This run uses the ASAP7 PDK with modified .lib files. The gates' delay, capacitance and power values were changed, so the results differ from those of the original ASAP7. The other PDK files (.lef, .gds, wire RC) are unchanged.

`config.mk`:
```
export PLATFORM = asap7
export DESIGN_NAME = static_cfg_seq
export DESIGN_NICKNAME = d
export VERILOG_FILES = /design/src/rtl/static_cfg_seq.sv
export SDC_FILE = /design/constraint.sdc
export NUM_CORES = 1
export LEC_CHECK = 0
export BUFFER_PORTS_ARGS = -buffer_cell BUFx2_ASAP7_75t_R
export CAP_MARGIN = 40
export CORE_MARGIN = 2.5
export CORE_UTILIZATION = 55
export CORNER = TC
export DETAILED_ROUTE_END_ITERATION = 10
export GPL_TIMING_DRIVEN = 1
export PLACE_DENSITY = 0.86
export SLEW_MARGIN = 30
export SYNTH_ARGS = -nofsm -noshare
export SYNTH_HDL_FRONTEND = slang
export SYNTH_SLANG_ARGS = --single-unit
export TC_NLDM_LIB_FILES = /design/modified/asap7sc7p5t_AO_RVT_TT_nldm_211120.lib /design/modified/asap7sc7p5t_INVBUF_RVT_TT_nldm_220122.lib /design/modified/asap7sc7p5t_OA_RVT_TT_nldm_211120.lib /design/modified/asap7sc7p5t_SIMPLE_RVT_TT_nldm_211120.lib /design/modified/asap7sc7p5t_SEQ_RVT_TT_nldm_220123.lib
```
`constraint.sdc`:
```
# times in ps, capacitances in fF
create_clock -name CLK -period 150 [get_ports CLK]
set_input_delay 30 -clock CLK [delete_from_list [all_inputs] [get_ports CLK]]
set_output_delay 30 -clock CLK [all_outputs]
set_load 2 [all_outputs]
```
`src/rtl/static_cfg_seq.sv`:
```
// Static configuration sequencer: serial load, APPLY, settle, then glitch-free commit.
// Optional even-parity check on the loaded word: STATIC_CFG_SEQ_PARITY_CHECK_EN.
module static_cfg_seq #(
    parameter int               WIDTH         = 8,
    parameter int               SETTLE_CYCLES = 4,
    parameter logic [WIDTH-1:0] RESET_VALUE   = '0
) (
    input  logic             CLK,
    input  logic             RST,
    input  logic             SEN,
    input  logic             SDI,
    input  logic             APPLY,
    output logic             SDO,
    output logic [WIDTH-1:0] CFG,
    output logic             BUSY,
    output logic             DONE,
    output logic             ERR
);

`ifdef STATIC_CFG_SEQ_PARITY_CHECK_EN
    localparam int LEN = WIDTH + 1;
`else
    localparam int LEN = WIDTH;
`endif
    localparam int CW = $clog2(LEN + 1);
    localparam int SW = (SETTLE_CYCLES > 1) ? $clog2(SETTLE_CYCLES) : 1;
    localparam logic [CW-1:0] CNT_FULL    = CW'(LEN);
    localparam logic [SW-1:0] SETTLE_LOAD = SW'(SETTLE_CYCLES - 1);

    typedef enum logic [1:0] {
        S_IDLE,
        S_SHIFT,
        S_SETTLE,
        S_COMMIT
    } state_t;

    state_t          state;
    logic [LEN-1:0]  sr;
    logic [CW-1:0]   cnt;
    logic [SW-1:0]   scnt;
    logic [CW-1:0]   cnt_inc;
    logic            commit_ok;

    assign cnt_inc = (cnt == CNT_FULL) ? cnt : cnt + CW'(1);

`ifdef STATIC_CFG_SEQ_PARITY_CHECK_EN
    assign commit_ok = ~^sr;
`else
    assign commit_ok = 1'b1;
`endif

    always_ff @(posedge CLK) begin
        if (RST) begin
            state <= S_IDLE;
            sr    <= '0;
            cnt   <= '0;
            scnt  <= '0;
            CFG   <= RESET_VALUE;
            DONE  <= 1'b0;
            ERR   <= 1'b0;
        end else begin
            DONE <= 1'b0;
            unique case (state)
                S_IDLE: begin
                    // SEN wins over a simultaneous APPLY
                    if (SEN) begin
                        sr    <= {sr[LEN-2:0], SDI};
                        cnt   <= CW'(1);
                        ERR   <= 1'b0;
                        state <= S_SHIFT;
                    end else if (APPLY) begin
                        if (cnt == CNT_FULL) begin
                            scnt  <= SETTLE_LOAD;
                            state <= S_SETTLE;
                        end else begin
                            ERR <= 1'b1;
                            cnt <= '0;
                        end
                    end
                end
                S_SHIFT: begin
                    if (SEN) begin
                        sr  <= {sr[LEN-2:0], SDI};
                        cnt <= cnt_inc;
                    end else begin
                        state <= S_IDLE;
                    end
                end
                S_SETTLE: begin
                    if (scnt == '0) begin
                        state <= S_COMMIT;
                    end else begin
                        scnt <= scnt - SW'(1);
                    end
                end
                S_COMMIT: begin
                    state <= S_IDLE;
                    cnt   <= '0;
                    // The data bits always sit at the top of the shift register
                    if (commit_ok) begin
                        CFG  <= sr[LEN-1 -: WIDTH];
                        DONE <= 1'b1;
                    end else begin
                        ERR <= 1'b1;
                    end
                end
                default: state <= S_IDLE;
            endcase
        end
    end

    assign BUSY = (state != S_IDLE);
    assign SDO  = sr[LEN-1];

endmodule

```
`asap7_excerpts/config.mk`:
```
# Some lines of asap7/config.mk
# The design's config.mk overrides what is set with ?=.
export DONT_USE_CELLS          = *x1p*_ASAP7* *xp*_ASAP7*
export DONT_USE_CELLS          += SDF* ICG*
export IO_PLACER_H             ?= M4
export IO_PLACER_V             ?= M5
export MIN_ROUTING_LAYER       ?= M2
export MIN_CLK_ROUTING_LAYER   ?= M4
export MAX_ROUTING_LAYER       ?= M7
```
`asap7_excerpts/tech.lef`:
```
# Some lines of asap7/lef/asap7_tech_1x_201209.lef
LAYER M1
  TYPE ROUTING ;
  DIRECTION VERTICAL ;
  PITCH 0.036 ;
  WIDTH 0.018 ;
END M1
LAYER M2
  TYPE ROUTING ;
  DIRECTION HORIZONTAL ;
  WIDTH 0.018 ;
  PITCH 0.045 0.036 ;
END M2
LAYER M3
  TYPE ROUTING ;
  DIRECTION VERTICAL ;
  PITCH 0.036 ;
  WIDTH 0.018 ;
END M3
LAYER M4
  TYPE ROUTING ;
  DIRECTION HORIZONTAL ;
  PITCH 0.048 ;
  WIDTH 0.024 ;
END M4
LAYER M5
  TYPE ROUTING ;
  DIRECTION VERTICAL ;
  PITCH 0.048 ;
  WIDTH 0.024 ;
END M5
LAYER M6
  TYPE ROUTING ;
  DIRECTION HORIZONTAL ;
  PITCH 0.064 ;
  WIDTH 0.032 ;
END M6
LAYER M7
  TYPE ROUTING ;
  DIRECTION VERTICAL ;
  PITCH 0.064 ;
  WIDTH 0.032 ;
  TYPE ROUTING ;
  DIRECTION VERTICAL ;
END M7
# Some lines of asap7/lef/asap7sc7p5t_28_R_1x_220121a.lef
SITE asap7sc7p5t
  CLASS CORE ;
  SIZE 0.054 BY 0.270 ;
END asap7sc7p5t
```
`asap7_excerpts/setRC.tcl`:
```
# Some lines of asap7/setRC.tcl
# Resistance in kohm and capacitance in fF, per um of wire. Final timing uses extracted values instead.
set_layer_rc -layer M2 -resistance 4.62311E-02 -capacitance 1.84542E-01
set_layer_rc -layer M3 -resistance 3.63251E-02 -capacitance 1.53955E-01
set_layer_rc -layer M4 -resistance 2.03083E-02 -capacitance 1.89434E-01
set_layer_rc -layer M5 -resistance 1.93005E-02 -capacitance 1.71593E-01
set_layer_rc -layer M6 -resistance 1.18619E-02 -capacitance 1.76146E-01
set_layer_rc -layer M7 -resistance 1.25311E-02 -capacitance 1.47030E-01
set_wire_rc -signal -resistance 3.23151E-02 -capacitance 1.73323E-01
set_wire_rc -clock -resistance 5.13971E-02 -capacitance 1.44549E-01
```
`asap7_excerpts/modified/cells.lib`:
```
/* Modified .lib (not the original ASAP7 values) */
/* An excerpt, not the whole library; the values are the modified ones that the flow read. Cells:
   for some kinds of gate, the type with the most total area after synthesis. It also covers part of
   the worst setup path after synthesis. Delay tables are given for some arcs of that path, cut to
   the rows and columns near its slews and loads. Of an arc's conditions, only those that set its
   delay on the path are kept. The other tables are samples, cut to their first index points. All
   files have the units and conditions of the first. Everything else is left out. */
/* /design/modified/asap7sc7p5t_AO_RVT_TT_nldm_211120.lib (modified) */
library (asap7sc7p5t_AO_RVT_TT_nldm_211120) {
  delay_model : table_lookup;
  capacitive_load_unit (1,ff);
  leakage_power_unit : "1pW";
  time_unit : "1ps";
  voltage_unit : "1V";
  nom_voltage : 0.7;
  lu_table_template (delay_template_7x7_x1) {
    variable_1 : input_net_transition;
    variable_2 : total_output_net_capacitance;
  }
  cell (AO32x1_ASAP7_75t_R) {
    area : 0.11664;
    pin (Y) {
      direction : output;
      function : "(A1 * A2 * A3) + (B1 * B2)";
      max_capacitance : 46.08;
      timing () {
        related_pin : "B1";
        timing_sense : positive_unate;
        timing_type : combinational;
        when : "(A1 * A2 * !A3 * B2)";
        cell_rise (delay_template_7x7_x1) {
          index_1 ("20, 40");
          index_2 ("1.44, 2.88, 5.76");
          values ( \
            "21.0487, 25.5279, 33.5452", \
            "24.8423, 29.3448, 37.3876" \
          );
        }
      }
    }
    pin (A1) {
      direction : input;
      capacitance : 0.542591;
    }
    pin (A2) {
      direction : input;
      capacitance : 0.450222;
    }
    pin (A3) {
      direction : input;
      capacitance : 0.502553;
    }
    pin (B1) {
      direction : input;
      capacitance : 0.478495;
    }
    pin (B2) {
      direction : input;
      capacitance : 0.433224;
    }
  }
  cell (AOI221x1_ASAP7_75t_R) {
    area : 0.20412;
    leakage_power () {
      value : 74.6191;
    }
    pin (Y) {
      direction : output;
      function : "(!A1 * !B1 * !C) + (!A1 * !B2 * !C) + (!A2 * !B1 * !C) + (!A2 * !B2 * !C)";
      max_capacitance : 46.08;
      timing () {
        related_pin : "B2";
        timing_sense : negative_unate;
        timing_type : combinational;
        when : "(A1 * !A2 * B1 * !C)";
        cell_rise (delay_template_7x7_x1) {
          index_1 ("10, 20");
          index_2 ("0.72, 1.44");
          values ( \
            "9.96973, 12.7977", \
            "11.6993, 14.5549" \
          );
        }
      }
    }
    pin (A1) {
      direction : input;
      capacitance : 0.952859;
    }
    pin (A2) {
      direction : input;
      capacitance : 0.902299;
    }
    pin (B1) {
      direction : input;
      capacitance : 0.952517;
    }
    pin (B2) {
      direction : input;
      capacitance : 0.908393;
    }
    pin (C) {
      direction : input;
      capacitance : 0.938794;
    }
  }
}
/* /design/modified/asap7sc7p5t_INVBUF_RVT_TT_nldm_220122.lib (modified) */
library (asap7sc7p5t_INVBUF_RVT_TT_nldm_211120) {
  lu_table_template (delay_template_7x7_x1) {
    variable_1 : input_net_transition;
    variable_2 : total_output_net_capacitance;
  }
  cell (BUFx3_ASAP7_75t_R) {
    area : 0.08748;
    leakage_power () {
      value : 192.358;
    }
    pin (Y) {
      direction : output;
      function : "A";
      max_capacitance : 92.16;
      timing () {
        related_pin : "A";
        timing_sense : positive_unate;
        timing_type : combinational;
        cell_rise (delay_template_7x7_x1) {
          index_1 ("5, 10, 20");
          index_2 ("1.44, 2.88");
          values ( \
            "9.96834, 11.5329", \
            "11.1202, 12.677", \
            "13.2595, 14.8009" \
          );
        }
      }
    }
    pin (A) {
      direction : input;
      capacitance : 0.661069;
    }
  }
  cell (INVx1_ASAP7_75t_R) {
    area : 0.04374;
    leakage_power () {
      value : 47.0661;
    }
    pin (Y) {
      direction : output;
      function : "!A";
      max_capacitance : 46.08;
      timing () {
        related_pin : "A";
        timing_sense : negative_unate;
        timing_type : combinational;
        cell_rise (delay_template_7x7_x1) {
          index_1 ("5, 10");
          index_2 ("0.72, 1.44");
          values ( \
            "5.45665, 7.77459", \
            "6.87249, 9.17656" \
          );
        }
      }
    }
    pin (A) {
      direction : input;
      capacitance : 0.613729;
    }
  }
}
/* /design/modified/asap7sc7p5t_OA_RVT_TT_nldm_211120.lib (modified) */
library (asap7sc7p5t_OA_RVT_TT_nldm_211120) {
  lu_table_template (delay_template_7x7_x1) {
    variable_1 : input_net_transition;
    variable_2 : total_output_net_capacitance;
  }
  power_lut_template (power_template_7x7_x1) {
    variable_1 : input_transition_time;
    variable_2 : total_output_net_capacitance;
  }
  cell (OA211x2_ASAP7_75t_R) {
    area : 0.11664;
    leakage_power () {
      value : 125.172;
    }
    pin (Y) {
      direction : output;
      function : "(A1 * B * C) + (A2 * B * C)";
      max_capacitance : 92.16;
      timing () {
        related_pin : "A1";
        timing_sense : positive_unate;
        timing_type : combinational;
        cell_rise (delay_template_7x7_x1) {
          index_1 ("5, 10, 20");
          index_2 ("1.44, 2.88, 5.76");
          values ( \
            "15.89, 18.4188, 22.6409", \
            "16.7411, 19.2731, 23.4902", \
            "18.6106, 21.1334, 25.3381" \
          );
        }
      }
      internal_power () {
        related_pin : "C";
        when : "(!A1 * A2 * B)";
        rise_power (power_template_7x7_x1) {
          index_1 ("5, 10");
          index_2 ("1.44, 2.88");
          values ( \
            "0.280975, 0.290204", \
            "0.278032, 0.287469" \
          );
        }
      }
    }
    pin (A1) {
      direction : input;
      capacitance : 0.497854;
    }
    pin (A2) {
      direction : input;
      capacitance : 0.527246;
    }
    pin (B) {
      direction : input;
      capacitance : 0.401688;
    }
    pin (C) {
      direction : input;
      capacitance : 0.412543;
    }
  }
}
/* /design/modified/asap7sc7p5t_SIMPLE_RVT_TT_nldm_211120.lib (modified) */
library (asap7sc7p5t_SIMPLE_RVT_TT_nldm_211120) {
  lu_table_template (delay_template_7x7_x1) {
    variable_1 : input_net_transition;
    variable_2 : total_output_net_capacitance;
  }
  power_lut_template (power_template_7x7_x1) {
    variable_1 : input_transition_time;
    variable_2 : total_output_net_capacitance;
  }
  cell (AND3x1_ASAP7_75t_R) {
    area : 0.08748;
    leakage_power () {
      value : 56.4256;
    }
    pin (Y) {
      direction : output;
      function : "(A * B * C)";
      max_capacitance : 46.08;
      timing () {
        related_pin : "A";
        timing_sense : positive_unate;
        timing_type : combinational;
        cell_rise (delay_template_7x7_x1) {
          index_1 ("5, 10, 20");
          index_2 ("0.72, 1.44");
          values ( \
            "12.4848, 14.6408", \
            "13.2234, 15.4064", \
            "14.8571, 16.9773" \
          );
        }
      }
    }
    pin (A) {
      direction : input;
      capacitance : 0.802067;
    }
    pin (B) {
      direction : input;
      capacitance : 0.7521;
    }
    pin (C) {
      direction : input;
      capacitance : 0.751114;
    }
  }
  cell (NAND2x1_ASAP7_75t_R) {
    area : 0.08748;
    leakage_power () {
      value : 45.6178;
    }
    pin (Y) {
      direction : output;
      function : "(!A) + (!B)";
      max_capacitance : 46.08;
      timing () {
        related_pin : "A";
        timing_sense : negative_unate;
        timing_type : combinational;
        cell_fall (delay_template_7x7_x1) {
          index_1 ("10, 20, 40");
          index_2 ("0.72, 1.44, 2.88");
          values ( \
            "7.84297, 9.73713, 13.4461", \
            "9.46666, 11.6954, 15.6531", \
            "11.7679, 14.5151, 19.1413" \
          );
        }
      }
      internal_power () {
        related_pin : "B";
        rise_power (power_template_7x7_x1) {
          index_1 ("5, 10, 20");
          index_2 ("0.72, 1.44, 2.88");
          values ( \
            "0.263697, 0.274187, 0.282683", \
            "0.253323, 0.261542, 0.271048", \
            "0.243061, 0.249314, 0.258786" \
          );
        }
      }
    }
    pin (A) {
      direction : input;
      capacitance : 1.0595;
    }
    pin (B) {
      direction : input;
      capacitance : 1.05965;
    }
  }
  cell (NAND3x1_ASAP7_75t_R) {
    area : 0.16038;
    pin (Y) {
      direction : output;
      function : "(!A) + (!B) + (!C)";
      max_capacitance : 46.08;
      timing () {
        related_pin : "B";
        timing_sense : negative_unate;
        timing_type : combinational;
        cell_rise (delay_template_7x7_x1) {
          index_1 ("10, 20, 40");
          index_2 ("1.44, 2.88");
          values ( \
            "15.1235, 20.3673", \
            "18.3313, 23.545", \
            "24.4514, 30.1884" \
          );
        }
      }
    }
    pin (A) {
      direction : input;
      capacitance : 1.38413;
    }
    pin (B) {
      direction : input;
      capacitance : 1.34855;
    }
    pin (C) {
      direction : input;
      capacitance : 1.29256;
    }
  }
  cell (NOR2x1_ASAP7_75t_R) {
    area : 0.08748;
    leakage_power () {
      value : 77.139;
    }
    pin (Y) {
      direction : output;
      function : "(!A * !B)";
      max_capacitance : 46.08;
      timing () {
        related_pin : "A";
        timing_sense : negative_unate;
        timing_type : combinational;
        cell_rise (delay_template_7x7_x1) {
          index_1 ("5, 10");
          index_2 ("0.72, 1.44, 2.88");
          values ( \
            "7.12204, 9.27502, 13.5164", \
            "8.27587, 10.4459, 14.7093" \
          );
        }
      }
    }
    pin (A) {
      direction : input;
      capacitance : 1.05143;
    }
    pin (B) {
      direction : input;
      capacitance : 1.06804;
    }
  }
  cell (OR3x1_ASAP7_75t_R) {
    area : 0.08748;
    leakage_power () {
      value : 54.3326;
    }
    pin (Y) {
      direction : output;
      function : "(A) + (B) + (C)";
      max_capacitance : 46.08;
      timing () {
        related_pin : "A";
        timing_sense : positive_unate;
        timing_type : combinational;
        cell_rise (delay_template_7x7_x1) {
          index_1 ("5, 10, 20");
          index_2 ("0.72, 1.44, 2.88");
          values ( \
            "7.31759, 9.00075, 12.1994", \
            "8.23922, 9.9192, 13.1229", \
            "9.82047, 11.5045, 14.7117" \
          );
        }
      }
    }
    pin (A) {
      direction : input;
      capacitance : 0.715726;
    }
    pin (B) {
      direction : input;
      capacitance : 0.669205;
    }
    pin (C) {
      direction : input;
      capacitance : 0.669551;
    }
  }
}
/* /design/modified/asap7sc7p5t_SEQ_RVT_TT_nldm_220123.lib (modified) */
library (asap7sc7p5t_SEQ_RVT_TT_nldm_220123) {
  lu_table_template (delay_template_7x7) {
    variable_1 : input_net_transition;
    variable_2 : total_output_net_capacitance;
  }
  power_lut_template (passive_power_template_7x1) {
    variable_1 : input_transition_time;
  }
  cell (DFFHQNx1_ASAP7_75t_R) {
    area : 0.2916;
    leakage_power () {
      value : 174.6;
    }
    pin (QN) {
      direction : output;
      function : "IQN";
      max_capacitance : 46.08;
      timing () {
        related_pin : "CLK";
        timing_sense : non_unate;
        timing_type : rising_edge;
        cell_fall (delay_template_7x7) {
          index_1 ("5, 10, 20");
          index_2 ("1.44, 2.88, 5.76");
          values ( \
            "36.9592, 43.0298, 52.101", \
            "38.2275, 44.2987, 53.3702", \
            "40.6168, 46.6866, 55.7604" \
          );
        }
      }
    }
    pin (CLK) {
      direction : input;
      capacitance : 0.66463;
      internal_power () {
        when : "(!D * !QN)";
        fall_power (passive_power_template_7x1) {
          index_1 ("5, 10, 20");
          values ( \
            "0.797633, 0.792863, 0.784663" \
          );
        }
      }
    }
    pin (D) {
      direction : input;
      capacitance : 0.782351;
    }
    ff (IQN,IQNN) {
      clocked_on : "CLK";
      next_state : "!D";
    }
  }
}
```
Results with the modified .lib:
# [The excerpt's cells in the synthesized netlist]
[synth_cells_by_type] cell="DFFHQNx1" n=26 total_area_um2=7.582
[synth_cells_by_type] cell="OA211x2" n=20 total_area_um2=2.333
[synth_cells_by_type] cell="NAND2x1" n=21 total_area_um2=1.837
[synth_cells_by_type] cell="INVx1" n=25 total_area_um2=1.094
[synth_cells_by_type] cell="AND3x1" n=6 total_area_um2=0.525
[synth_cells_by_type] cell="OR3x1" n=6 total_area_um2=0.525
[synth_cells_by_type] cell="AOI221x1" n=2 total_area_um2=0.408
[synth_cells_by_type] cell="BUFx3" n=4 total_area_um2=0.350
[synth_cells_by_type] cell="AO32x1" n=2 total_area_um2=0.233
[synth_cells_by_type] cell="NOR2x1" n=2 total_area_um2=0.175
[synth_cells_by_type] cell="NAND3x1" n=1 total_area_um2=0.160
[synth_cells_by_type] cell="types not in the excerpt (15)" n=26 total_area_um2=2.799
[synth_cells_by_type] cell="all cells" n=141 total_area_um2=18.021

# [Slew, load and delay along the worst setup path after synthesis]
# No wires, ideal clock.
[synth_launch] kind="register to register" launch_clk_at_ps=0.0
[synth_path_arcs] cell="DFFHQNx1" pins="CLK->QN" edge_in_out="rise->fall" in_slew_ps=0.0 fanout=5 output_load_fF=5.45 cell_delay_ps=49.8
[synth_path_arcs] cell="NAND3x1" pins="B->Y" edge_in_out="fall->rise" in_slew_ps=37.3 fanout=4 output_load_fF=2.78 cell_delay_ps=28.9
[synth_path_arcs] cell="AO32x1" pins="B1->Y" edge_in_out="rise->rise" in_slew_ps=33.7 fanout=2 output_load_fF=1.81 cell_delay_ps=24.8
[synth_path_arcs] cell="NAND2x1" pins="A->Y" edge_in_out="rise->fall" in_slew_ps=15.6 fanout=2 output_load_fF=1.80 cell_delay_ps=11.8
[synth_path_arcs] cell="AOI221x1" pins="B2->Y" edge_in_out="fall->rise" in_slew_ps=14.4 fanout=1 output_load_fF=0.78 cell_delay_ps=11.0
[synth_capture] arrival_ps=126.3 required_time_ps=134.9 slack_ps=8.6

Results with the modified .lib:
==> results.sh <==
export IMPL_status="completed"
export IMPL_grt_pass1_wl_um=550
export IMPL_hpwl_um=239
export IMPL_holdPathStages=2
export IMPL_hold_viol=0
export IMPL_cts_tree="built"
export IMPL_dpl_cell_count=198
export IMPL_startpoint_type="register"
export IMPL_rsz0062_at_grt="yes"
export IMPL_cts_path_max_buffers=2
export IMPL_die_area_um2=115
export IMPL_ant_nets=0
export IMPL_syn_avg_cell_area_um2=0.128
export IMPL_route_m4_wl_um=42
export IMPL_final_area_um2=21.6
export IMPL_core_um2=30.6
export IMPL_drc_errors=0
export IMPL_cts_sinks=26
export IMPL_max_freq_mhz=6680
export IMPL_synth_cells=141
export IMPL_dr_pass1_iters=4
export IMPL_yosysSeqAreaShare=0.421
export IMPL_grtUsageTotal=0.0368
export IMPL_synthFlopType="DFFHQNx1"
export IMPL_yosys_warnings=1
export IMPL_grt_overflow_total=0
export IMPL_power_mw=0.503
export IMPL_ioPinCount=17
export IMPL_cp_required_ps=120
export IMPL_grt_max_degree=24
export IMPL_root_buffer="BUFx2"
export IMPL_m2_length_um=127
export IMPL_path_clk_slew_ps=40
export IMPL_ir_drop_uv=17800
export IMPL_synth_seq_cells=26
export IMPL_wl_per_cell_um=1.63
export IMPL_finalMaxSlewViolations=0
export IMPL_h_tree_depth=1
export IMPL_via_count=1340
export IMPL_synth_fp_nets=146
export IMPL_fin_crit_ps=150
export IMPL_maxSlewHeadroom=0.863
export IMPL_route_m3_wl_um=157
export IMPL_fin_cells=207
export IMPL_critPathKind="reg2out"
export IMPL_antenna_cells=0
export IMPL_setup_violations_final=0
export IMPL_place_gp_congestion=0.477
export IMPL_maxCapViolCount=0
export IMPL_arrival_ps=120
export IMPL_port_buffers=16
export IMPL_async_flop_share=0
export IMPL_drive_gt1_frac=0.407
export IMPL_r2r_cells=7
export IMPL_routed_wl_um=338
export IMPL_clock_latency_ps=38
export IMPL_placed_cell_area_um2=20.4
export IMPL_areaGrowthSynthToFinish_pct=19.9
export IMPL_numCtsBuffers=3
export IMPL_crit_path_max_incr_delay_ps=47
export IMPL_via_per_inst=6.47
export IMPL_die_w_um=10.7
export IMPL_fp_row_count=20
export IMPL_critPathMaxFanout=2
export IMPL_timing_hold_worst_class="in2reg"
export IMPL_die_height_um=10.7
export IMPL_synth_area_um2=18.0
export IMPL_start_util=0.589
export IMPL_grt_pass1_vias=1212
export IMPL_p_per_area_nw_per_um2=23300
export IMPL_cp_end_kind="output pin"
export IMPL_cpMaxStageDelayCell="DFFHQNx1"
export IMPL_drt_iter0_drc=33
export IMPL_period_share=0.998
export IMPL_fin_nets=173
export IMPL_power_leakage_nw=15.8
export IMPL_cp_cell_sequence="BUFx6f > NAND2x2 > BUFx3"
export IMPL_fin_skew_ps=5.10
export IMPL_synth_distinct_cells=26
export IMPL_tightestPinTransition_ps=43.9
layout by cell type, fill, tap and decap left out, types with 2 or more instances in the layout:
| master | count |
|---|---|
| AND2x2 | 5 |
| DFFHQNx1 | 26 |
| AOI221x1 | 2 |
| BUFx3 | 12 |
| BUFx2 | 19 |
| NOR2x1 | 2 |
| OA21x2 | 3 |
| AO32x1 | 2 |
| OR4x1 | 4 |
| INVx1 | 24 |
| NAND2x1 | 20 |
| OA211x2 | 20 |
| AND3x1 | 6 |
| OR3x1 | 6 |
cells by family (layout without fill, tap and decap cells):
| group | Yosys count | in the layout | synth area share |
|---|---|---|---|
| flip-flops | 26 | 26 | 0.421 |
| AND/OR/NAND/NOR | 49 | 49 | 0.253 |
| buffers and inverters | 34 | 60 | 0.108 |
| AO/OA/AOI/OAI | 32 | 32 | 0.218 |
registers in the layout, indices dropped and copies added, names as in the netlist:
register / cells
ERR: 1
sr: 8
scnt: 2
cnt: 4
CFG: 8
DONE: 1
state: 2
synthesized netlist by cell type (2+ instances only):
| cell | n | area [um^2] |
|---|---|---|
| AND2x2 | 5 | 0.437 |
| AND3x1 | 6 | 0.525 |
| AO32x1 | 2 | 0.233 |
| AOI221x1 | 2 | 0.408 |
| BUFx2 | 2 | 0.146 |
| BUFx3 | 4 | 0.350 |
| BUFx6f | 2 | 0.292 |
| DFFHQNx1 | 26 | 7.58 |
| INVx1 | 25 | 1.09 |
| NAND2x1 | 21 | 1.84 |
| NOR2x1 | 2 | 0.175 |
| OA211x2 | 20 | 2.33 |
| OA21x2 | 3 | 0.306 |
| OR3x1 | 6 | 0.525 |
| OR4x1 | 4 | 0.408 |
final cells by class:
cell class              count  area [um^2]
multi-input cells          81         8.54
flip-flops and latches     26         7.58
fillers                   157         9.01
inverters                  26         1.18
clock buffers               4        0.656
well taps                  40         1.17
repair buffers             30         2.48
critical path, delay by kind of cell, from the launching register on:
kind / cells / cell delay, ps
DFF: 1 / 47
buffers and inverters: 2 / 26
and+or+nand+nor: 1 / 7
worst paths after layout:
check	from	to	slack, ps
setup reg to reg	state[0]	cnt[3]	2
hold / removal	SDI	sr[0]	5
hold reg to reg	scnt[0]	scnt[0]	48
setup / recovery	state[0]	BUSY	0.3
metrics by stage:
step           worst slack [ps]   util  hold WS, ps  TNS, ps
3_5_place_dp               8.46  0.667         41.8        0
5_1_grt                   -3.24  0.706         3.96    -3.24
3_3_place_gp               11.1  0.667         40.9        0
2_1_floorplan              8.59      -         26.0        0
6_report                  0.347  0.706         5.29        0
4_1_cts                   0.249  0.705         6.24        0
routing by layer:
| metal | global-route usage | vias up | part of all wire |
|---|---|---|---|
| M1 | - | 527 | - |
| M3 | 0.0685 | 106 | 0.46 |
| M6 | 0 | 0 | 0 |
| M7 | 0 | - | 0 |
| M5 | 0.0123 | 0 | 0.030 |
| M4 | 0.0178 | 15 | 0.12 |
| M2 | 0.0812 | 692 | 0.38 |
where the power goes:
group / switching (mW) / internal (mW) / leakage (nW)
logic: 0.0234 / 0.0238 / 10.5
registers: 0.00541 / 0.291 / 4.38
clock network: 0.0843 / 0.0757 / 0.866
total: 0.113 / 0.390 / 15.8
timing repair:
item                                    4_1_cts  5_1_grt
hold buffers                                  1        0
gates resized for setup                       3        1
gates cloned                                  0        0
endpoints found under the hold margin         3        0
setup buffers                                 4        0
endpoints found under the setup margin        1        1
pin swaps                                     1        1
Note: power is estimated with default switching activity, not from simulation.
